The PDK used here is IHP SG13G2 with a modified .lib file: the timing, capacitance and power values were changed, while the .lef, .gds and wire RC files are unchanged. All results below are for the modified .lib, and differ from what the original PDK gives.

**src/rtl/dsp_limb_addsub_seq.sv**
```systemverilog
// Multi-word adder/subtractor that handles one LIMB_W-bit limb per clock, LSB limb first.
// A single narrow adder and a carry register build W = LIMB_W*NLIMBS-bit results.
module dsp_limb_addsub_seq #(
  parameter int LIMB_W = 16,
  parameter int NLIMBS = 2,
  localparam int W = LIMB_W * NLIMBS
) (
  input  logic         clk,
  input  logic         rst,
  input  logic         start,
  input  logic         sub,
  input  logic [W-1:0] a,
  input  logic [W-1:0] b,
  input  logic         carryin,
  output logic         busy,
  output logic         done,
  output logic [W-1:0] y,
  output logic         carryout,
  output logic         overflow
);

  localparam int IDX_W = (NLIMBS > 1) ? $clog2(NLIMBS) : 1;
  localparam logic [IDX_W-1:0] LAST_IDX = IDX_W'(NLIMBS - 1);

  typedef enum logic [1:0] {
    IDLE,
    RUN,
    DONE
  } state_t;

  state_t           state;
  logic [W-1:0]     a_q;
  logic [W-1:0]     b_q;
  logic             sub_q;
  logic             c_q;
  logic [IDX_W-1:0] idx;

  logic [LIMB_W-1:0] limb_a;
  logic [LIMB_W-1:0] limb_bop;
  logic [LIMB_W:0]   limb_sum;
  logic              last_limb;

  // Subtraction is a + ~b + ~borrow_in, so the B limb is inverted here and the
  // initial carry is inverted at start.
  assign limb_a    = a_q[idx*LIMB_W +: LIMB_W];
  assign limb_bop  = b_q[idx*LIMB_W +: LIMB_W] ^ {LIMB_W{sub_q}};
  assign limb_sum  = {1'b0, limb_a} + {1'b0, limb_bop} + {{LIMB_W{1'b0}}, c_q};
  assign last_limb = (idx == LAST_IDX);

  // NOTE: operand registers carry no reset; they are only read in RUN, which is
  // always entered through a start that loads them.
  always_ff @(posedge clk) begin
    if (state == IDLE && start) begin
      a_q   <= a;
      b_q   <= b;
      sub_q <= sub;
    end
  end

  // NOTE: every register below is updated with <= so all reads in this block see
  // the pre-edge values, matching the hardware flops.
  always_ff @(posedge clk) begin
    if (rst) begin
      state    <= IDLE;
      busy     <= 1'b0;
      done     <= 1'b0;
      y        <= '0;
      carryout <= 1'b0;
      overflow <= 1'b0;
      idx      <= '0;
      c_q      <= 1'b0;
    end else begin
      case (state)
        IDLE: begin
          done <= 1'b0;
          if (start) begin
            state <= RUN;
            busy  <= 1'b1;
            idx   <= '0;
            c_q   <= sub ^ carryin;
          end
        end
        RUN: begin
          y[idx*LIMB_W +: LIMB_W] <= limb_sum[LIMB_W-1:0];
          c_q <= limb_sum[LIMB_W];
          idx <= idx + 1'b1;
          if (last_limb) begin
            state    <= DONE;
            done     <= 1'b1;
            carryout <= sub_q ^ limb_sum[LIMB_W];
            overflow <= (limb_a[LIMB_W-1] == limb_bop[LIMB_W-1]) &&
                        (limb_sum[LIMB_W-1] != limb_a[LIMB_W-1]);
          end
        end
        DONE: begin
          state <= IDLE;
          busy  <= 1'b0;
          done  <= 1'b0;
        end
        default: begin
          state <= IDLE;
          busy  <= 1'b0;
          done  <= 1'b0;
        end
      endcase
    end
  end

endmodule
```
**config.mk**
```make
export PLATFORM = ihp-sg13g2
export DESIGN_NAME = dsp_limb_addsub_seq
export DESIGN_NICKNAME = d
export VERILOG_FILES = /design/src/rtl/dsp_limb_addsub_seq.sv
export SDC_FILE = /design/constraint.sdc
export NUM_CORES = 1
export LEC_CHECK = 0
export ABC_AREA = 1
export BUFFER_PORTS_ARGS = -buffer_cell sg13g2_buf_4
export CORE_MARGIN = 20
export CORE_UTILIZATION = 35
export DETAILED_ROUTE_END_ITERATION = 10
export LIB_FILES = /design/modified/sg13g2_stdcell_typ_1p20V_25C.lib
export PLACE_DENSITY_LB_ADDON = 0.25
export SLEW_MARGIN = 15
export SYNTH_ARGS = -nofsm -noshare
export SYNTH_HDL_FRONTEND = slang
export SYNTH_SLANG_ARGS = --single-unit
```
**constraint.sdc**
```tcl
create_clock -name clk -period 2 [get_ports clk]
set_clock_uncertainty 0.15 [all_clocks]
set_input_delay 0.5 -clock clk [delete_from_list [all_inputs] [get_ports clk]]
set_output_delay 0.5 -clock clk [all_outputs]
set_load 0.05 [all_outputs]
```
**ihp-sg13g2_excerpts/config.mk**
```make
# Some lines of ihp-sg13g2/config.mk
# A value set with ?= is a default, which the design's own settings replace.
export DONT_USE_CELLS += \
sg13g2_lgcp_1 \
sg13g2_sighold \
sg13g2_slgcp_1 \
sg13g2_dfrbp_2
export CORE_MARGIN ?= 17.5
export PLACE_DENSITY ?= 0.65
export MIN_ROUTING_LAYER    ?= Metal2
export MAX_ROUTING_LAYER    ?= Metal5
```
**ihp-sg13g2_excerpts/tech.lef**
```lef
# Some lines of ihp-sg13g2/lef/sg13g2_tech.lef
LAYER Metal2
  TYPE ROUTING ;
  DIRECTION VERTICAL ;
  PITCH 0.48 ;
  WIDTH 0.20 ;
END Metal2
LAYER Metal3
  TYPE ROUTING ;
  DIRECTION HORIZONTAL ;
  PITCH 0.42 ;
  WIDTH 0.20 ;
END Metal3
LAYER Metal4
  TYPE ROUTING ;
  DIRECTION VERTICAL ;
  PITCH 0.48 ;
  WIDTH 0.20 ;
END Metal4
LAYER Metal5
  TYPE ROUTING ;
  DIRECTION HORIZONTAL ;
  PITCH 0.42 ;
  WIDTH 0.20 ;
END Metal5
# Some lines of ihp-sg13g2/lef/sg13g2_stdcell.lef
SITE CoreSite
  CLASS CORE ;
  SIZE 0.48 BY 3.78 ;
END CoreSite
```
**ihp-sg13g2_excerpts/setRC.tcl**
```tcl
# Some lines of ihp-sg13g2/setRC.tcl
# Resistance in kohm and capacitance in pF, per um of wire. Final timing uses extracted values instead.
set_layer_rc -layer Metal2 -resistance 2.53519E-03 -capacitance 1.69121E-04
set_layer_rc -layer Metal3 -resistance 1.54329E-03 -capacitance 1.82832E-04
set_layer_rc -layer Metal4 -resistance 6.31424E-04 -capacitance 1.66454E-04
set_layer_rc -layer Metal5 -resistance 6.84051E-04 -capacitance 8.57431E-05
set_wire_rc -signal -resistance 2.07259E-03 -capacitance 1.73072E-04
set_wire_rc -clock -resistance 2.48603E-03 -capacitance 1.44812E-04
```
**ihp-sg13g2_excerpts/modified/cells.lib**
```liberty
/* modified .lib: these are not the original PDK's values */
/* Excerpt of the modified library that the flow read. It holds, for a selection of cell families,
   the type with the most instances after synthesis of run 1. It also covers part of the worst setup
   path after layout of run 1. Some of that path's arcs have their delay table, with only the index
   points near the path's slews and loads. Where several tables fit an arc's edges, the slowest sets
   its delay; tables that set no delay on this path are left out. The other tables are samples, cut
   to their first index points. Other cells, attributes and tables are omitted. */
/* /design/modified/sg13g2_stdcell_typ_1p20V_25C.lib (modified) */
library (sg13g2_stdcell_typ_1p20V_25C) {
  delay_model : table_lookup;
  capacitive_load_unit (1,pf);
  leakage_power_unit : "1pW";
  time_unit : "1ns";
  voltage_unit : "1V";
  nom_voltage : 1.2;
  power_lut_template (POWER_7x7ds1) {
    variable_1 : input_transition_time;
    variable_2 : total_output_net_capacitance;
  }
  lu_table_template (TIMING_DELAY_7x7ds1) {
    variable_1 : input_net_transition;
    variable_2 : total_output_net_capacitance;
  }
  power_lut_template (passive_POWER_7x1ds1) {
    variable_1 : input_transition_time;
  }
  cell (sg13g2_a21oi_1) {
    area : 9.072;
    cell_leakage_power : 194.611;
    pin (Y) {
      direction : "output";
      function : "!((A1*A2)+B1)";
      internal_power () {
        related_pin : "B1";
        rise_power (POWER_7x7ds1) {
          index_1 ("0.0186, 0.0966");
          index_2 ("0.001, 0.0234, 0.039");
          values ( \
            "0.00216068, 0.00259179, 0.00255202", \
            "0.00210341, 0.00235201, 0.00239829" \
          );
        }
      }
    }
    pin (A1) {
      direction : "input";
      capacitance : 0.00316462;
      rise_capacitance : 0.00313522;
      fall_capacitance : 0.00319402;
    }
    pin (A2) {
      direction : "input";
      capacitance : 0.00320196;
      rise_capacitance : 0.00325061;
      fall_capacitance : 0.00315332;
    }
    pin (B1) {
      direction : "input";
      capacitance : 0.0030222;
      rise_capacitance : 0.00309624;
      fall_capacitance : 0.00294818;
    }
  }
  cell (sg13g2_a21oi_2) {
    area : 14.5152;
    pin (Y) {
      direction : "output";
      function : "!((A1*A2)+B1)";
      timing () {
        related_pin : "A1";
        timing_sense : negative_unate;
        timing_type : combinational;
        cell_rise (TIMING_DELAY_7x7ds1) {
          index_1 ("0.0186, 0.0966");
          index_2 ("0.001, 0.0468, 0.078");
          values ( \
            "0.0324438, 0.135675, 0.204442", \
            "0.0511464, 0.160279, 0.229395" \
          );
        }
      }
    }
    pin (A1) {
      direction : "input";
      capacitance : 0.00610369;
      rise_capacitance : 0.00604602;
      fall_capacitance : 0.00616136;
    }
    pin (A2) {
      direction : "input";
      capacitance : 0.00638429;
      rise_capacitance : 0.00647993;
      fall_capacitance : 0.00628866;
    }
    pin (B1) {
      direction : "input";
      capacitance : 0.00592212;
      rise_capacitance : 0.00607073;
      fall_capacitance : 0.00577349;
    }
  }
  cell (sg13g2_buf_1) {
    area : 7.2576;
    cell_leakage_power : 163.269;
    pin (X) {
      direction : "output";
      function : "A";
    }
    pin (A) {
      direction : "input";
      capacitance : 0.00221812;
      rise_capacitance : 0.00224688;
      fall_capacitance : 0.00218937;
    }
  }
  cell (sg13g2_buf_2) {
    area : 9.072;
    pin (X) {
      direction : "output";
      function : "A";
      timing () {
        related_pin : "A";
        timing_sense : positive_unate;
        timing_type : combinational;
        cell_fall (TIMING_DELAY_7x7ds1) {
          index_1 ("0.0186, 0.0966, 0.174");
          index_2 ("0.001, 0.0468, 0.078");
          values ( \
            "0.0604372, 0.121342, 0.156129", \
            "0.0963554, 0.158548, 0.193418", \
            "0.11997, 0.184048, 0.21907" \
          );
        }
      }
    }
    pin (A) {
      direction : "input";
      capacitance : 0.00256687;
      rise_capacitance : 0.00260974;
      fall_capacitance : 0.00252401;
    }
  }
  cell (sg13g2_dfrbpq_1) {
    area : 48.9888;
    cell_leakage_power : 423.728;
    pin (Q) {
      direction : "output";
      function : "IQ";
    }
    pin (CLK) {
      direction : "input";
      capacitance : 0.00304665;
      rise_capacitance : 0.00326629;
      fall_capacitance : 0.0027904;
      internal_power () {
        rise_power (passive_POWER_7x1ds1) {
          index_1 ("0.0186, 0.0966, 0.174");
          values ( \
            "0.0148027, 0.0142851, 0.0143204" \
          );
        }
      }
    }
    pin (D) {
      direction : "input";
      capacitance : 0.00156158;
      rise_capacitance : 0.00155048;
      fall_capacitance : 0.00157269;
    }
    pin (RESET_B) {
      direction : "input";
      capacitance : 0.00559533;
      rise_capacitance : 0.00560625;
      fall_capacitance : 0.00558622;
    }
    ff (IQ,IQN) {
      clear : "RESET_B'";
      clocked_on : "CLK";
      next_state : "D";
    }
  }
  cell (sg13g2_dfrbpq_2) {
    area : 50.8032;
    pin (Q) {
      direction : "output";
      function : "IQ";
      timing () {
        related_pin : "CLK";
        timing_sense : non_unate;
        timing_type : rising_edge;
        cell_fall (TIMING_DELAY_7x7ds1) {
          index_1 ("0.0186, 0.0966, 0.174");
          index_2 ("0.0468, 0.078");
          values ( \
            "0.208544, 0.240447", \
            "0.242673, 0.274612", \
            "0.265705, 0.297647" \
          );
        }
      }
    }
    pin (CLK) {
      direction : "input";
      capacitance : 0.00305697;
      rise_capacitance : 0.00327698;
      fall_capacitance : 0.00280028;
    }
    pin (D) {
      direction : "input";
      capacitance : 0.00156561;
      rise_capacitance : 0.00155466;
      fall_capacitance : 0.00157656;
    }
    pin (RESET_B) {
      direction : "input";
      capacitance : 0.00564379;
      rise_capacitance : 0.00565519;
      fall_capacitance : 0.0056343;
    }
    ff (IQ,IQN) {
      clear : "RESET_B'";
      clocked_on : "CLK";
      next_state : "D";
    }
  }
  cell (sg13g2_inv_1) {
    area : 5.4432;
    cell_leakage_power : 66.1534;
    pin (Y) {
      direction : "output";
      function : "!(A)";
      timing () {
        related_pin : "A";
        timing_sense : negative_unate;
        timing_type : combinational;
        cell_rise (TIMING_DELAY_7x7ds1) {
          index_1 ("0.0186, 0.0966");
          index_2 ("0.001, 0.0234, 0.039");
          values ( \
            "0.0201534, 0.083199, 0.125574", \
            "0.0390367, 0.124831, 0.168895" \
          );
        }
      }
    }
    pin (A) {
      direction : "input";
      capacitance : 0.00206456;
      rise_capacitance : 0.00210182;
      fall_capacitance : 0.00202731;
    }
  }
  cell (sg13g2_mux2_1) {
    area : 18.144;
    cell_leakage_power : 295.607;
    pin (X) {
      direction : "output";
      function : "(!S*A0)+(S*A1)";
      timing () {
        related_pin : "A0";
        timing_sense : positive_unate;
        timing_type : combinational;
        cell_rise (TIMING_DELAY_7x7ds1) {
          index_1 ("0.0186, 0.0966, 0.174");
          index_2 ("0.001, 0.0234");
          values ( \
            "0.102647, 0.1944", \
            "0.148788, 0.240974", \
            "0.180187, 0.273533" \
          );
        }
      }
      internal_power () {
        related_pin : "S";
        rise_power (POWER_7x7ds1) {
          index_1 ("0.0186, 0.0966");
          index_2 ("0.001, 0.0234");
          values ( \
            "0.0104383, 0.010876", \
            "0.0103332, 0.0107487" \
          );
        }
      }
    }
    pin (A0) {
      direction : "input";
      capacitance : 0.00297519;
      rise_capacitance : 0.00302062;
      fall_capacitance : 0.00292975;
    }
    pin (A1) {
      direction : "input";
      capacitance : 0.00308653;
      rise_capacitance : 0.00313178;
      fall_capacitance : 0.00304128;
    }
    pin (S) {
      direction : "input";
      capacitance : 0.00540383;
      rise_capacitance : 0.00545335;
      fall_capacitance : 0.00535431;
    }
  }
  cell (sg13g2_nand2_1) {
    area : 7.2576;
    cell_leakage_power : 82.0581;
    pin (Y) {
      direction : "output";
      function : "!(A*B)";
    }
    pin (A) {
      direction : "input";
      capacitance : 0.00274163;
      rise_capacitance : 0.00278126;
      fall_capacitance : 0.00270201;
    }
    pin (B) {
      direction : "input";
      capacitance : 0.00282921;
      rise_capacitance : 0.00294123;
      fall_capacitance : 0.00271719;
    }
  }
  cell (sg13g2_nand3_1) {
    area : 9.072;
    pin (Y) {
      direction : "output";
      function : "!(A*B*C)";
      timing () {
        related_pin : "A";
        timing_sense : negative_unate;
        timing_type : combinational;
        cell_fall (TIMING_DELAY_7x7ds1) {
          index_1 ("0.0186, 0.0966");
          index_2 ("0.001, 0.0234");
          values ( \
            "0.0303114, 0.124368", \
            "0.0479002, 0.149786" \
          );
        }
      }
    }
    pin (A) {
      direction : "input";
      capacitance : 0.00273578;
      rise_capacitance : 0.00276995;
      fall_capacitance : 0.00270161;
    }
    pin (B) {
      direction : "input";
      capacitance : 0.00285902;
      rise_capacitance : 0.00295916;
      fall_capacitance : 0.00275887;
    }
    pin (C) {
      direction : "input";
      capacitance : 0.00283021;
      rise_capacitance : 0.00294524;
      fall_capacitance : 0.00271519;
    }
  }
  cell (sg13g2_nor2b_1) {
    area : 9.072;
    cell_leakage_power : 196.69;
    pin (Y) {
      direction : "output";
      function : "!(A+!B_N)";
      timing () {
        related_pin : "A";
        timing_sense : negative_unate;
        timing_type : combinational;
        cell_rise (TIMING_DELAY_7x7ds1) {
          index_1 ("0.0186, 0.0966, 0.174");
          index_2 ("0.001, 0.0234");
          values ( \
            "0.0310834, 0.147917", \
            "0.0512636, 0.178957", \
            "0.0621423, 0.208386" \
          );
        }
      }
    }
    pin (A) {
      direction : "input";
      capacitance : 0.00321583;
      rise_capacitance : 0.00329712;
      fall_capacitance : 0.00313454;
    }
    pin (B_N) {
      direction : "input";
      capacitance : 0.00249252;
      rise_capacitance : 0.00252574;
      fall_capacitance : 0.00245931;
    }
  }
  cell (sg13g2_o21ai_1) {
    area : 9.072;
    cell_leakage_power : 150.702;
    pin (Y) {
      direction : "output";
      function : "!((A1+A2)*B1)";
      timing () {
        related_pin : "A1";
        timing_sense : negative_unate;
        timing_type : combinational;
        cell_rise (TIMING_DELAY_7x7ds1) {
          index_1 ("0.0186, 0.0966");
          index_2 ("0.001, 0.0234");
          values ( \
            "0.0748625, 0.250462", \
            "0.10679, 0.286756" \
          );
        }
      }
    }
    pin (A1) {
      direction : "input";
      capacitance : 0.00340527;
      rise_capacitance : 0.00349882;
      fall_capacitance : 0.00331171;
    }
    pin (A2) {
      direction : "input";
      capacitance : 0.00337401;
      rise_capacitance : 0.00356282;
      fall_capacitance : 0.0031852;
    }
    pin (B1) {
      direction : "input";
      capacitance : 0.00324173;
      rise_capacitance : 0.00333262;
      fall_capacitance : 0.00315084;
    }
  }
  cell (sg13g2_or2_1) {
    area : 9.072;
    cell_leakage_power : 134.427;
    pin (X) {
      direction : "output";
      function : "(A+B)";
      timing () {
        related_pin : "A";
        timing_sense : positive_unate;
        timing_type : combinational;
        cell_rise (TIMING_DELAY_7x7ds1) {
          index_1 ("0.0186, 0.0966, 0.174");
          index_2 ("0.001, 0.0234");
          values ( \
            "0.0434024, 0.0942026", \
            "0.0720184, 0.123222", \
            "0.0904727, 0.142345" \
          );
        }
      }
    }
    pin (A) {
      direction : "input";
      capacitance : 0.001975;
      rise_capacitance : 0.00196744;
      fall_capacitance : 0.00198255;
    }
    pin (B) {
      direction : "input";
      capacitance : 0.0018377;
      rise_capacitance : 0.00187917;
      fall_capacitance : 0.00179622;
    }
  }
  cell (sg13g2_tiehi) {
    area : 7.2576;
    cell_leakage_power : 87.6798;
    pin (L_HI) {
      direction : "output";
      function : "1";
    }
  }
  cell (sg13g2_xnor2_1) {
    area : 14.5152;
    cell_leakage_power : 348.633;
    pin (Y) {
      direction : "output";
      function : "!(A^B)";
      timing () {
        related_pin : "B";
        timing_sense : positive_unate;
        timing_type : combinational;
        when : "A";
        cell_fall (TIMING_DELAY_7x7ds1) {
          index_1 ("0.0186, 0.0966");
          index_2 ("0.001, 0.0234");
          values ( \
            "0.0676235, 0.153399", \
            "0.0977205, 0.185764" \
          );
        }
      }
    }
    pin (A) {
      direction : "input";
      capacitance : 0.00601532;
      rise_capacitance : 0.00605083;
      fall_capacitance : 0.0059798;
    }
    pin (B) {
      direction : "input";
      capacitance : 0.00544449;
      rise_capacitance : 0.00546728;
      fall_capacitance : 0.0054217;
    }
  }
}
```
# results with the modified .lib
Word-level counts from Yosys, hierarchy flattened. Index checks and enable logic that the tools add are counted.

Register bits after elaboration: 105. Input port bits: 69. Output and inout bits: 36. Logic and storage cells: 47.

Add/subtract/negate cells: 4. Equality and inequality tests: 5. Shifts and indexed selects: 4. Mux-type cells: 10. Bitwise gates (word level): 4. Reductions and logical operators: 9.

Operator list (count): $shiftx A32 B6 Y16 (2); $neg A5 Y34 (1); $shift A16 B34 Y32 const A (1); $shiftx A16 B34 Y32 (1); $bwmux W32 (1); $add A16 B16 Y17 (1); $add A17 B1 Y17 (1); $xor A16 B16 Y16 (1); $reduce_and A2 Y1 (4); $pmux W1 S2 (3); $mux W2 (2); $ne A2 B2 Y1 const B (2); $pmux W2 S2 (1); $mux W1 (3); $eq A2 B1 Y1 const B (1); $logic_and A1 B1 Y1 (2); $logic_not A2 Y1 (1); $reduce_bool A2 Y1 (1); $reduce_or A2 Y1 (1); $xor A1 B1 Y1 (2); $add A1 B1 Y1 const B (1); $eq A1 B1 Y1 (1); $ne A1 B1 Y1 (1); $not A1 Y1 (1).

Depth between registers and ports, before layout. Gate-level depths: netlist of run 1.

Depth in word-level cells: 6. Depth in mapped cells: 32. Gate-level depth less buffers: 32.

Least setup slack after synthesis of run 1. OpenSTA, ideal clock, no wires.

Path type: register to register. Start point: register idx. End point: register y[14]. Library setup time: 103 ps. Arrival time: 1365 ps. Required time: 1747 ps. Setup slack: 382 ps. Stages on the path, launching flop included: 21. Path buffers: 2. Period minus slack after synthesis: 1618 ps. Cells stage by stage: dfrbpq_1 > buf_16 > buf_16 > mux2_1 > xnor2_1 > or2_2 > nand2_1 > inv_2 > nand2_2 > nand3_1 > nand3_1 > nand2_2 > nand2_2 > nand2_2 > nand2_2 > nand2_2 > nand3_1 > nand2_2 > xnor2_1 > a21o_1 > inv_2.

Word-level cells in the longest chain between the ends: 6. Elaborated cells on any way between the ends: 9. Classes of those cells: add/sub: 3; shift: 4; mux: 1; bitwise: 1.

RTL lines: start, declared (line 36) `logic [IDX_W-1:0] idx;`; start signal, assigned (line 86) `idx <= idx + 1'b1;`; $shiftx A32 B6 Y16 (line 46) `assign limb_bop = b_q[idx*LIMB_W +: LIMB_W] ^ {LIMB_W{sub_q}};`; $xor A16 B16 Y16 (line 46); $add A16 B16 Y17 (line 47) `assign limb_sum = {1'b0, limb_a} + {1'b0, limb_bop} + {{LIMB_W{1'b0}}, c_q};`; $add A17 B1 Y17 (line 47); $shiftx A16 B34 Y32 (line 84) `y[idx*LIMB_W +: LIMB_W] <= limb_sum[LIMB_W-1:0];`; $bwmux W32 (*) (line 84); end signal, assigned by index (line 84); end, declared (line 17) `output logic [W-1:0] y,`.

Mark *: on every way between the ends. The rest lies on a longest branch, timed or not. A chain may end at the register's enable or synchronous reset.

Worst setup path after layout of run 1. Ends and elaborated chain as after synthesis.

Cells and area after synthesis of run 1, for the excerpt's cell types.
Instances and area: dfrbpq_1 (count 105, total area 5143.8 sq um); inv_1 (count 73, total area 397.4 sq um); nand2_1 (count 68, total area 493.5 sq um); mux2_1 (count 67, total area 1215.6 sq um); a21oi_1 (count 67, total area 607.8 sq um); o21ai_1 (count 34, total area 308.4 sq um); xnor2_1 (count 23, total area 333.8 sq um); nand3_1 (count 20, total area 181.4 sq um); nor2b_1 (count 20, total area 181.4 sq um); buf_1 (count 13, total area 94.3 sq um); buf_2 (count 5, total area 45.4 sq um); or2_1 (count 4, total area 36.3 sq um); a21oi_2 (count 1, total area 14.5 sq um); tiehi (count 1, total area 7.3 sq um); types not in the excerpt (16) (count 70, total area 843.7 sq um); total (count 571, total area 9904.8 sq um).

Slew, load and delay along the final worst setup path of run 1. Extracted parasitics: loads include the wires, and delays are computed at the effective capacitance, not at the whole load.

Path type: register to register. Clock arrival at the launching flip-flop: 0.2962 ns.

Arcs: dfrbpq_2 (arc CLK->Q, edges rise->fall, wire delay to the input 0.0000 ns, input slew 0.0296 ns, fanout 8, output load 0.0505 pF, cell delay 0.2165 ns); buf_2 (arc A->X, edges fall->fall, wire delay to the input 0.0011 ns, input slew 0.0786 ns, fanout 8, output load 0.0336 pF, cell delay 0.1320 ns); nand2_1 (arc A->Y, edges fall->rise, wire delay to the input 0.0003 ns, input slew 0.0636 ns, fanout 1, output load 0.0089 pF, cell delay 0.0425 ns); nand2_2 (arc B->Y, edges rise->fall, wire delay to the input 0.0001 ns, input slew 0.0359 ns, fanout 2, output load 0.0067 pF, cell delay 0.0355 ns); inv_1 (arc A->Y, edges fall->rise, wire delay to the input 0.0000 ns, input slew 0.0228 ns, fanout 1, output load 0.0031 pF, cell delay 0.0273 ns); nand3_1 (arc C->Y, edges rise->fall, wire delay to the input 0.0000 ns, input slew 0.0208 ns, fanout 2, output load 0.0108 pF, cell delay 0.0807 ns); a21oi_2 (arc A1->Y, edges fall->rise, wire delay to the input 0.0001 ns, input slew 0.0754 ns, fanout 2, output load 0.0097 pF, cell delay 0.0665 ns); inv_1 (arc A->Y, edges rise->fall, wire delay to the input 0.0001 ns, input slew 0.0510 ns, fanout 1, output load 0.0039 pF, cell delay 0.0356 ns); nand2_1 (arc A->Y, edges fall->rise, wire delay to the input 0.0000 ns, input slew 0.0236 ns, fanout 2, output load 0.0104 pF, cell delay 0.0356 ns); nand2_2 (arc A->Y, edges rise->fall, wire delay to the input 0.0001 ns, input slew 0.0365 ns, fanout 2, output load 0.0094 pF, cell delay 0.0358 ns); nand2_1 (arc A->Y, edges fall->rise, wire delay to the input 0.0000 ns, input slew 0.0287 ns, fanout 1, output load 0.0064 pF, cell delay 0.0287 ns); nand2_2 (arc A->Y, edges rise->fall, wire delay to the input 0.0000 ns, input slew 0.0265 ns, fanout 2, output load 0.0138 pF, cell delay 0.0404 ns); [5 not listed]; nand3_1 (arc A->Y, edges rise->fall, wire delay to the input 0.0001 ns, input slew 0.0198 ns, fanout 3, output load 0.0113 pF, cell delay 0.0740 ns); nand3_1 (arc A->Y, edges fall->rise, wire delay to the input 0.0001 ns, input slew 0.0782 ns, fanout 1, output load 0.0058 pF, cell delay 0.0418 ns); nand2_2 (arc A->Y, edges rise->fall, wire delay to the input 0.0000 ns, input slew 0.0334 ns, fanout 2, output load 0.0146 pF, cell delay 0.0432 ns); nand2_2 (arc A->Y, edges fall->rise, wire delay to the input 0.0001 ns, input slew 0.0383 ns, fanout 1, output load 0.0059 pF, cell delay 0.0226 ns); nand2_2 (arc A->Y, edges rise->fall, wire delay to the input 0.0000 ns, input slew 0.0185 ns, fanout 2, output load 0.0138 pF, cell delay 0.0385 ns); nand2_2 (arc A->Y, edges fall->rise, wire delay to the input 0.0002 ns, input slew 0.0409 ns, fanout 1, output load 0.0061 pF, cell delay 0.0233 ns); nand2_2 (arc A->Y, edges rise->fall, wire delay to the input 0.0001 ns, input slew 0.0183 ns, fanout 2, output load 0.0079 pF, cell delay 0.0295 ns); nand3_1 (arc A->Y, edges fall->rise, wire delay to the input 0.0001 ns, input slew 0.0243 ns, fanout 1, output load 0.0067 pF, cell delay 0.0303 ns); nand2_2 (arc A->Y, edges rise->fall, wire delay to the input 0.0001 ns, input slew 0.0343 ns, fanout 3, output load 0.0219 pF, cell delay 0.0547 ns); xnor2_1 (arc B->Y, edges fall->fall, wire delay to the input 0.0007 ns, input slew 0.0536 ns, fanout 2, output load 0.0092 pF, cell delay 0.1131 ns); a21o_1 (arc A1->X, edges fall->fall, wire delay to the input 0.0001 ns, input slew 0.0695 ns, fanout 1, output load 0.0057 pF, cell delay 0.0950 ns); inv_2 (arc A->Y, edges fall->rise, wire delay to the input 0.0001 ns, input slew 0.0268 ns, fanout 1, output load 0.0017 pF, cell delay 0.0203 ns).

Arrival time: 1.8146 ns. Required time: 2.0467 ns. Setup slack: 0.2321 ns.

# results with the modified .lib
==> flow_summary.ini, run 1 <==
[status]
outcome = finished with violations
violations = max-fanout violations

[die]
die-area_um2 = 43400
io_pins = 105
nWellTaps = 0
die_h_um = 208
rows = 43
initial_core_util = 0.363
die_x_um = 208
core_area_um2 = 27300

[grt]
grt_usage = 0.0618
grt_pass1_vias = 4468
grt_pass1_wl_um = 29600
gr-total-overflow = 0
antenna_found_initial = 0
grt_max_degree = 17

[route]
firstDrtPassIters = 4
antenna_left = 0
wire_per_inst_um = 23.0
drt_iter0_markers = 127
vias = 4076
route.metal4.wl_um = 175
wl_metal3_um = 9070
postRouteWirelength_um = 18800
vias_per_cell = 4.99
top_layer_used = Metal4
drt-metal2-wl_um = 9590
drc = 0

[setup_path]
start_kind = register
cp_max_fo = 8
path_buf_inv = 4
crit_required_ns = 2.05
worstSetupPathType = reg -> reg
worstRegToRegCells = 28
cp.arrival_ns = 1.81
path_delay_family = simple AND/OR/NAND/NOR gates
cpMostUsedCell = nand2_2
slowest_delay_ns = 0.22
crit_cells = 28
critPathCaptureType = register
critPathSlowestCell = dfrbpq_2

[sta]
finalSetupViolCount = 0
relSlewSlack = 0.889
layout_setup_ws_ns = 0.232
fin_setup_tns_ns = 0
fmax_ghz = 0.566
min_period_ns = 1.77
min_period_over_period = 0.884
drv_fanout = 1
rsz0062_at_grt = no
drv_slew = 0
worst_pin_slew_ns = 0.278
hold_violations = 0

[layout]
regArea_um2 = 5150
final_common_cell = buf_4
nFillCells = 1616
fin_nets = 881
fin_cells = 817
drive_gt1_frac = 0.198
utilization = 0.475
multi_input_area_um2 = 3950
area_delta_synth_final_pct = 30.9
antennaDiodeCount = 0
layout_common_cells = buf_4 (111), tiehi (105), dfrbpq_1 (104), inv_1 (73), nand2_1 (68)

[yosys]
netlist_area_um2 = 9900
ys_types = 30
ys_warn_count = 1
synth_cells = 571
ys_seq_elements = 105
yosysTopAreaCellShare = 0.519
synth_area_leaders = dfrbpq_1 (52%), mux2_1 (12%), a21oi_1 (6.1%)
synth.avg_cell_area_um2 = 17.3
synth_top_cell_by_area = dfrbpq_1
seq_area_frac_synth = 0.519

[min_path]
whs_path_depth = 2
hold_path.class = reg -> reg

[power_and_ir_drop]
clkPwrFrac = 0.213
power_leakage_nw = 1430
peakVddDrop_uv = 19200
power.switching_mw = 1.57
internal_power_mw = 5.87
swShare = 0.211
seq_power_share = 0.587
power_density_nw_per_um2 = 574
p_comb_frac = 0.200

[clock_tree]
path_clk_slew_ns = 0.03
clock_latency_ns = 0.30
clock-sinks = 105
clockBufferDepth = 2
htreeDepth = 4
cts_root_buffer = buf_8
cts_buffers = 17
cts_tree = built
cts_hold_buf = 0

[placement]
dp_slack_ns = 0.170
dp_cells = 793
hpwlAfterDp_um = 15600
portBuffers = 104
gp_congestion = 0.521

[job]
max-cap-violations = 0
==> flip-flops by register name (all words and copies together) (netlist names) <==
signal	count
state	2
b_q	32
overflow	1
y	32
a_q	32
carryout	1
done	1
busy	1
idx	1
c_q	1
sub_q	1
==> per-layer routing <==
metal / vias to the layer above / global-route usage
Metal1: 2310 / -
Metal2: 1725 / 0.143
Metal3: 41 / 0.107
Metal4: 0 / 0
Metal5: - / 0
==> cell type report <==
| class | instances | share of cell area |
|---|---|---|
| Tie cell | 105 | 0.0588 |
| Sequential cell | 105 | 0.397 |
| Inverter | 79 | 0.0346 |
| Clock buffer | 24 | 0.0656 |
| Multi-Input combinational cell | 359 | 0.304 |
| Timing Repair Buffer | 145 | 0.140 |
==> path summary, 6_finish.rpt <==
check,start,endpoint,slack (ns)
hold reg to reg,busy,busy,0.11
hold / removal,busy,busy,0.11
setup reg to reg,idx,y[14],0.23
setup / recovery,idx,y[14],0.23
==> synth_stat cells (all sizes together) <==
cell and number:
a21o 3, xnor2 23, nor2b 21, a21oi 68
tiehi 1, nor2 9, xor2 3, nor3 1
nand4 1, inv 79, nand2b 18, nand3b 1
buf 27, or2 5, mux2 67, nand2 85
dfrbpq 105, nand3 20, o21ai 34
==> tightest hold or removal path, cell delays in order, from the launching register on <==
cell      delay [ns]
dfrbpq_1        0.16
nand2_1         0.03
a21oi_1         0.04
==> kinds of logic (layout without fill, tap and decap cells) <==
kind of cell	Yosys count	after routing	synth area share
buffers and inverters	106	248	0.0815
multiplexers	67	67	0.123
AND/OR/NAND/NOR	161	161	0.140
XOR/XNOR	26	26	0.0381
AO/OA/AOI/OAI	105	105	0.0978
other	1	105	0.000733
flip-flops	105	105	0.519
==> power by group through the flow <==
stage	sequential (mW)	clock, mW	combinational [mW]
global route	4.39	1.71	1.68
finish	4.36	1.59	1.49
global placement	4.40	0	1.48
floorplan	4.45	0	1.07
detailed placement	4.40	0	1.51
CTS	4.37	1.63	1.52
==> per-stage QoR <==
stage          power (mW)  instance area, um^2  hold WS, ns
5_1_grt              7.78                13000        0.127
2_1_floorplan        5.52                10700       0.0897
4_1_cts              7.52                13000        0.113
6_report             7.44                13000        0.110
3_3_place_gp         5.88                12100        0.101
3_5_place_dp         5.91                12100        0.103
==> what timing repair did <==
| action | 4_1_cts | 5_1_grt |
|---|---|---|
| endpoints found under the setup margin | 0 | 8 |
| setup buffers | 0 | 0 |
| gates resized for setup | 0 | 1 |
No activity file was read; power rests on OpenSTA's default activity.
==> run 2: changes to the inputs <==
--- a/config.mk
+++ b/config.mk
@@ -10,6 +10,7 @@
 export CORE_MARGIN = 20
 export CORE_UTILIZATION = 35
 export DETAILED_ROUTE_END_ITERATION = 10
+export GPL_ROUTABILITY_DRIVEN = 0
 export LIB_FILES = /design/modified/sg13g2_stdcell_typ_1p20V_25C.lib
 export PLACE_DENSITY_LB_ADDON = 0.25
 export SLEW_MARGIN = 15
==> constraint.sdc (replaced) <==
create_clock -name clk -period 2.3 [get_ports clk]
set_clock_uncertainty 0.15 [all_clocks]
set_input_delay 0.575 -clock clk [delete_from_list [all_inputs] [get_ports clk]]
set_output_delay 0.575 -clock clk [all_outputs]
set_load 0.02 [all_outputs]
# results with the modified .lib
==> run 2 against run 1 <==
Effect of this change:
- the flow still finishes with violations (max-fanout violations)
- via count fell by 0.49%
- die area did not move
- utilization fell by 0.066 points
- cell area fell by 0.14%
- clock power fell by 13%
- setup slack improved by 0.20 ns
- non-clock buffer count fell by 2
- wire length fell by 0.59%
- first-iteration DRC count rose by 10%
- sequential power fell by 13%
- sequential cell count did not move
==> flow_summary.ini, run 2 (synthesized netlist as in run 1, its figures left out) <==
[power_and_ir_drop]
power_density_nw_per_um2 = 496
power_leakage_nw = 1430
peakVddDrop_uv = 9610

[layout]
area_delta_synth_final_pct = 30.7
drive_gt1_frac = 0.196
layout_common_cells = buf_4 (111), dfrbpq_1 (105), tiehi (105), inv_1 (73), nand2_1 (68)
final_common_cell = buf_4
top_regs = a_q: 32 flops, b_q: 32 flops, y: 32 flops
fin_area_um2 = 12900
fin_nets = 879
antennaDiodeCount = 0

[status]
outcome = finished with violations
violations = max-fanout violations

[route]
firstDrtPassIters = 4
wire_per_inst_um = 23.0
vias_per_cell = 4.98
drt_iter0_markers = 140
postRouteWirelength_um = 18700
drc = 0
antenna_left = 0
vias = 4056

[die]
die_h_um = 208
initial_core_util = 0.363
nWellTaps = 0
die_x_um = 208
rows = 43
die-area_um2 = 43400
io_pins = 105
core_area_um2 = 27300

[placement]
hpwlAfterDp_um = 15700
post_dp_cell_area_um2 = 12100
portBuffers = 104

[clock_tree]
cts_tree = built
htreeDepth = 4
path_clk_slew_ns = 0.03
cts_hold_buf = 0
post_cts_resized = 0
clock-sinks = 105
cts_buffers = 17
post-cts-setup-buffers = 0
clock_latency_ns = 0.30
clockBufferDepth = 2
cts_root_buffer = buf_8

[sta]
fin_setup_tns_ns = 0
min_period_over_period = 0.813
fmax_ghz = 0.535
rsz0062_at_grt = no
relSlewSlack = 0.881
drv_fanout = 1
min_period_ns = 1.87
drv_slew = 0
finalSetupViolCount = 0
hold_violations = 0
worst_pin_slew_ns = 0.297

[setup_path]
critPathCaptureType = register
cp_max_fo = 8
worstSetupPathType = reg -> reg
path_delay_family = buffers and inverters
slowest_delay_ns = 0.21
crit_required_ns = 2.34
crit_path_cell_trace = buf_2 -> buf_1 -> buf_1 -> buf_1 -> nor2b_1 -> a21oi_1 -> xnor2_1 -> nand2b_1 -> nand2_1 -> nor2_1 -> nand3_1 -> nand2_2 -> nand2_1 -> nand2_2 -> nand3_1 -> nand3_1 -> nand2_1 -> inv_1
cp.arrival_ns = 1.91
critPathSlowestCell = dfrbpq_1
start_kind = register
path_buf_inv = 5

[grt]
gr-total-overflow = 0
antenna_found_initial = 0
grt_pass1_wl_um = 28900
grt_usage = 0.0608
grt_pass1_vias = 4384
grt_max_degree = 17

[min_path]
hold_path.class = reg -> reg

[job]
max-cap-violations = 0
[run 2: cell count changes in the layout (fill, tap and decap cells not counted)]
cell | before | now
buf_1 | 38 | 37
buf_2 | 3 | 2
dfrbpq_1 | 104 | 105
dfrbpq_2 | 1 | 0
[run 2: worst reg2reg max path, stage delays in order, from the launching register on]
cell and delay, ns:
dfrbpq_1 0.21, buf_2 0.16, buf_1 0.17, buf_1 0.18, buf_1 0.17, nor2b_1 0.05, a21oi_1 0.06, xnor2_1 0.10
nand2b_1 0.08, nand2_1 0.05, nor2_1 0.07, nand3_1 0.07, nand2_2 0.04, nand2_1 0.04, nand2_2 0.03, nand3_1 0.05
nand3_1 0.03, nand2_1 0.03, inv_1 0.03
[run 2: cell type report]
cell class | count | area [um^2]
Timing Repair Buffer | 143 | 1800
Multi-Input combinational cell | 359 | 3950
Fill cell | 1612 | 14400
Clock buffer | 24 | 851
Sequential cell | 105 | 5140
Tie cell | 105 | 762
Inverter | 79 | 448
[run 2: power by group]
group / switching (mW) / total (mW) / internal, mW
clock network: 0.557 / 1.39 / 0.828
logic: 0.666 / 1.24 / 0.578
registers: 0.0939 / 3.79 / 3.70
[run 2: routing by layer]
| layer | wire [um] | up-vias | GRT usage | part of all wire |
|---|---|---|---|---|
| Metal2 | 9180 | 1704 | 0.139 | 0.49 |
| Metal4 | 370 | 0 | 0.00134 | 0.020 |
| Metal3 | 9170 | 44 | 0.106 | 0.49 |
| Metal5 | 0 | - | 0 | 0 |
| Metal1 | - | 2308 | - | - |
[run 2: per-stage QoR]
stage | util | hold WS, ns | setup WS, ns | total power, mW | cells
finish | 0.474 | 0.115 | 0.430 | 6.42 | 815
global placement | 0.443 | 0.102 | 0.484 | 5.06 | 791
floorplan | - | 0.0897 | 0.639 | 4.74 | 675
global route | 0.474 | 0.126 | 0.201 | 6.71 | 815
CTS | 0.474 | 0.113 | 0.408 | 6.49 | 815
detailed placement | 0.443 | 0.106 | 0.424 | 5.09 | 791
[run 2: final timing paths]
check / startpoint / to / slack, ns / depth (start not counted)
setup / recovery: idx / carryout / 0.43 / 18
hold reg to reg: state[0] / done / 0.11 / 2
setup reg to reg: idx / carryout / 0.43 / 18
hold / removal: state[0] / done / 0.11 / 2
==> run 3: changes to the inputs <==
==> constraint.sdc (replaced) <==
create_clock -name clk -period 1.5 [get_ports clk]
set_clock_uncertainty 0.15 [all_clocks]
set_input_delay 0.375 -clock clk [delete_from_list [all_inputs] [get_ports clk]]
set_output_delay 0.375 -clock clk [all_outputs]
set_load 0.02 [all_outputs]
# results with the modified .lib
==> run 3 against run 2 <==
Effect of this change:
- the flow finishes with violations (max-fanout violations, negative setup slack)
- via count is 5.9% higher
- non-clock buffer count grew 78
- final cell count grew 9.6%
- utilization rose by 3.1 points
- global-route usage is 0.23 points higher
- critical path depth up 1
- sequential power rose by 53%
- setup slack got worse by 0.59 ns
- count of clock-buffer cells in the layout stayed put
- critical path type unchanged
- sequential cell count is the same
- wire length rose by 4.4%
- die area is the same
- largest power group unchanged
==> flow_summary.ini, run 3 (synthesized netlist as in run 1, its figures left out) <==
[layout]
top_regs = a_q: 32 flops, b_q: 32 flops, y: 32 flops
multi_input_area_um2 = 4010
fin_nets = 957
layout_common_cells = buf_4 (120), tiehi (105), dfrbpq_1 (103), buf_1 (91), inv_1 (69)
final_common_cell = buf_4
area_delta_synth_final_pct = 39.3
regArea_um2 = 5150
antennaDiodeCount = 0
nFillCells = 1581
drive_gt1_frac = 0.231

[route]
vias_per_cell = 4.81
wire_per_inst_um = 21.9
antenna_left = 0
firstDrtPassIters = 4
postRouteWirelength_um = 19500
vias = 4297
drt_iter0_markers = 137
drc = 0

[grt]
grt_max_degree = 17
grt_pass1_vias = 4680
antenna_found_initial = 0
grt_usage = 0.0631
gr-total-overflow = 0
grt_pass1_wl_um = 30300

[die]
rows = 43
core_area_um2 = 27300
io_pins = 105
initial_core_util = 0.363
die-area_um2 = 43400
die_h_um = 208
nWellTaps = 0
die_x_um = 208

[min_path]
hold_path.class = reg -> reg

[clock_tree]
cts_tree = built
path_clk_slew_ns = 0.03
cts_root_buffer = buf_8
htreeDepth = 4
clockBufferDepth = 2
cts_buffers = 17
clock-sinks = 105
clock_latency_ns = 0.30

[sta]
relSlewSlack = 0.918
min_period_ns = 1.66
hold_ws_ns = 0.112
worst_pin_slew_ns = 0.205
rsz0062_at_grt = yes
fmax_ghz = 0.604
min_period_over_period = 1.10
drv_slew = 0
hold_violations = 0
layout_setup_ws_ns = -0.156
finalSetupViolCount = 23
drv_fanout = 1
fin_setup_tns_ns = -2.31

[setup_path]
crit_required_ns = 1.55
critPathCaptureType = register
worstSetupPathType = reg -> reg
start_kind = register
cp.arrival_ns = 1.70
cp_max_fo = 5

[status]
violations = max-fanout violations, negative setup slack
outcome = finished with violations

[power_and_ir_drop]
power_leakage_nw = 1370
peakVddDrop_uv = 9380
power_density_nw_per_um2 = 733

[placement]
hpwlAfterDp_um = 16100
portBuffers = 104

[job]
max-cap-violations = 0
run 3: repair_timing:
| action | in CTS | in global routing |
|---|---|---|
| endpoints found under the setup margin | 21 | 29 |
| resized for setup | 13 | 12 |
| cloned | 0 | 0 |
| hold buffers | 0 | 0 |
| pin swaps | 10 | 17 |
| setup buffers | 26 | 5 |
run 3: final timing paths:
kind | endpoint | cells past startpoint | startpoint | slack, ns
max | y[14] | 19 | idx | -0.16
min | done | 2 | state[0] | 0.11
max reg2reg | y[14] | 19 | idx | -0.16
min reg2reg | done | 2 | state[0] | 0.11
run 3: worst max-delay path, stage by stage, from the launching register on:
cell	delay [ns]
dfrbpq_2	0.22
buf_8	0.10
mux2_1	0.21
xnor2_1	0.10
or2_2	0.11
nand2_2	0.02
inv_2	0.03
nand2_2	0.03
nand3_1	0.08
nand3_1	0.04
nand2_2	0.03
nand2_2	0.02
nand2_2	0.04
nand2_2	0.03
nand2_2	0.03
nand3_1	0.03
nand2_2	0.05
xnor2_1	0.11
a21o_1	0.10
inv_2	0.02
run 3: report_power, final:
part / internal, mW / switching (mW) / total (mW)
clock network: 1.27 / 0.846 / 2.12
logic: 1.08 / 1.11 / 2.19
registers: 5.67 / 0.146 / 5.81
total: 8.02 / 2.10 / 10.1
run 3: through the flow:
step	utilization	std cells	cell area (um^2)	setup slack, ns	power (mW)
4_1_cts	0.505	899	13800	-0.148	10.2
2_1_floorplan	-	675	10700	-0.0678	7.28
6_report	0.505	893	13800	-0.156	10.1
5_1_grt	0.505	893	13800	-0.284	10.6
3_3_place_gp	0.465	849	12700	-0.127	7.90
3_5_place_dp	0.465	849	12700	-0.168	7.96
run 3: metal layers:
layer	global-route usage	wire (um)	vias up
Metal4	0	72	0
Metal3	0.107	9010	15
Metal2	0.150	10500	1825
Metal1	-	-	2457
Metal5	0	0	-
run 3: area by class of cell:
cell class	instances	area share
flip-flops and latches	105	0.373
inverters	79	0.0330
multi-input cells	359	0.291
clock buffers	24	0.0617
repair buffers	221	0.186
tie cells	105	0.0552
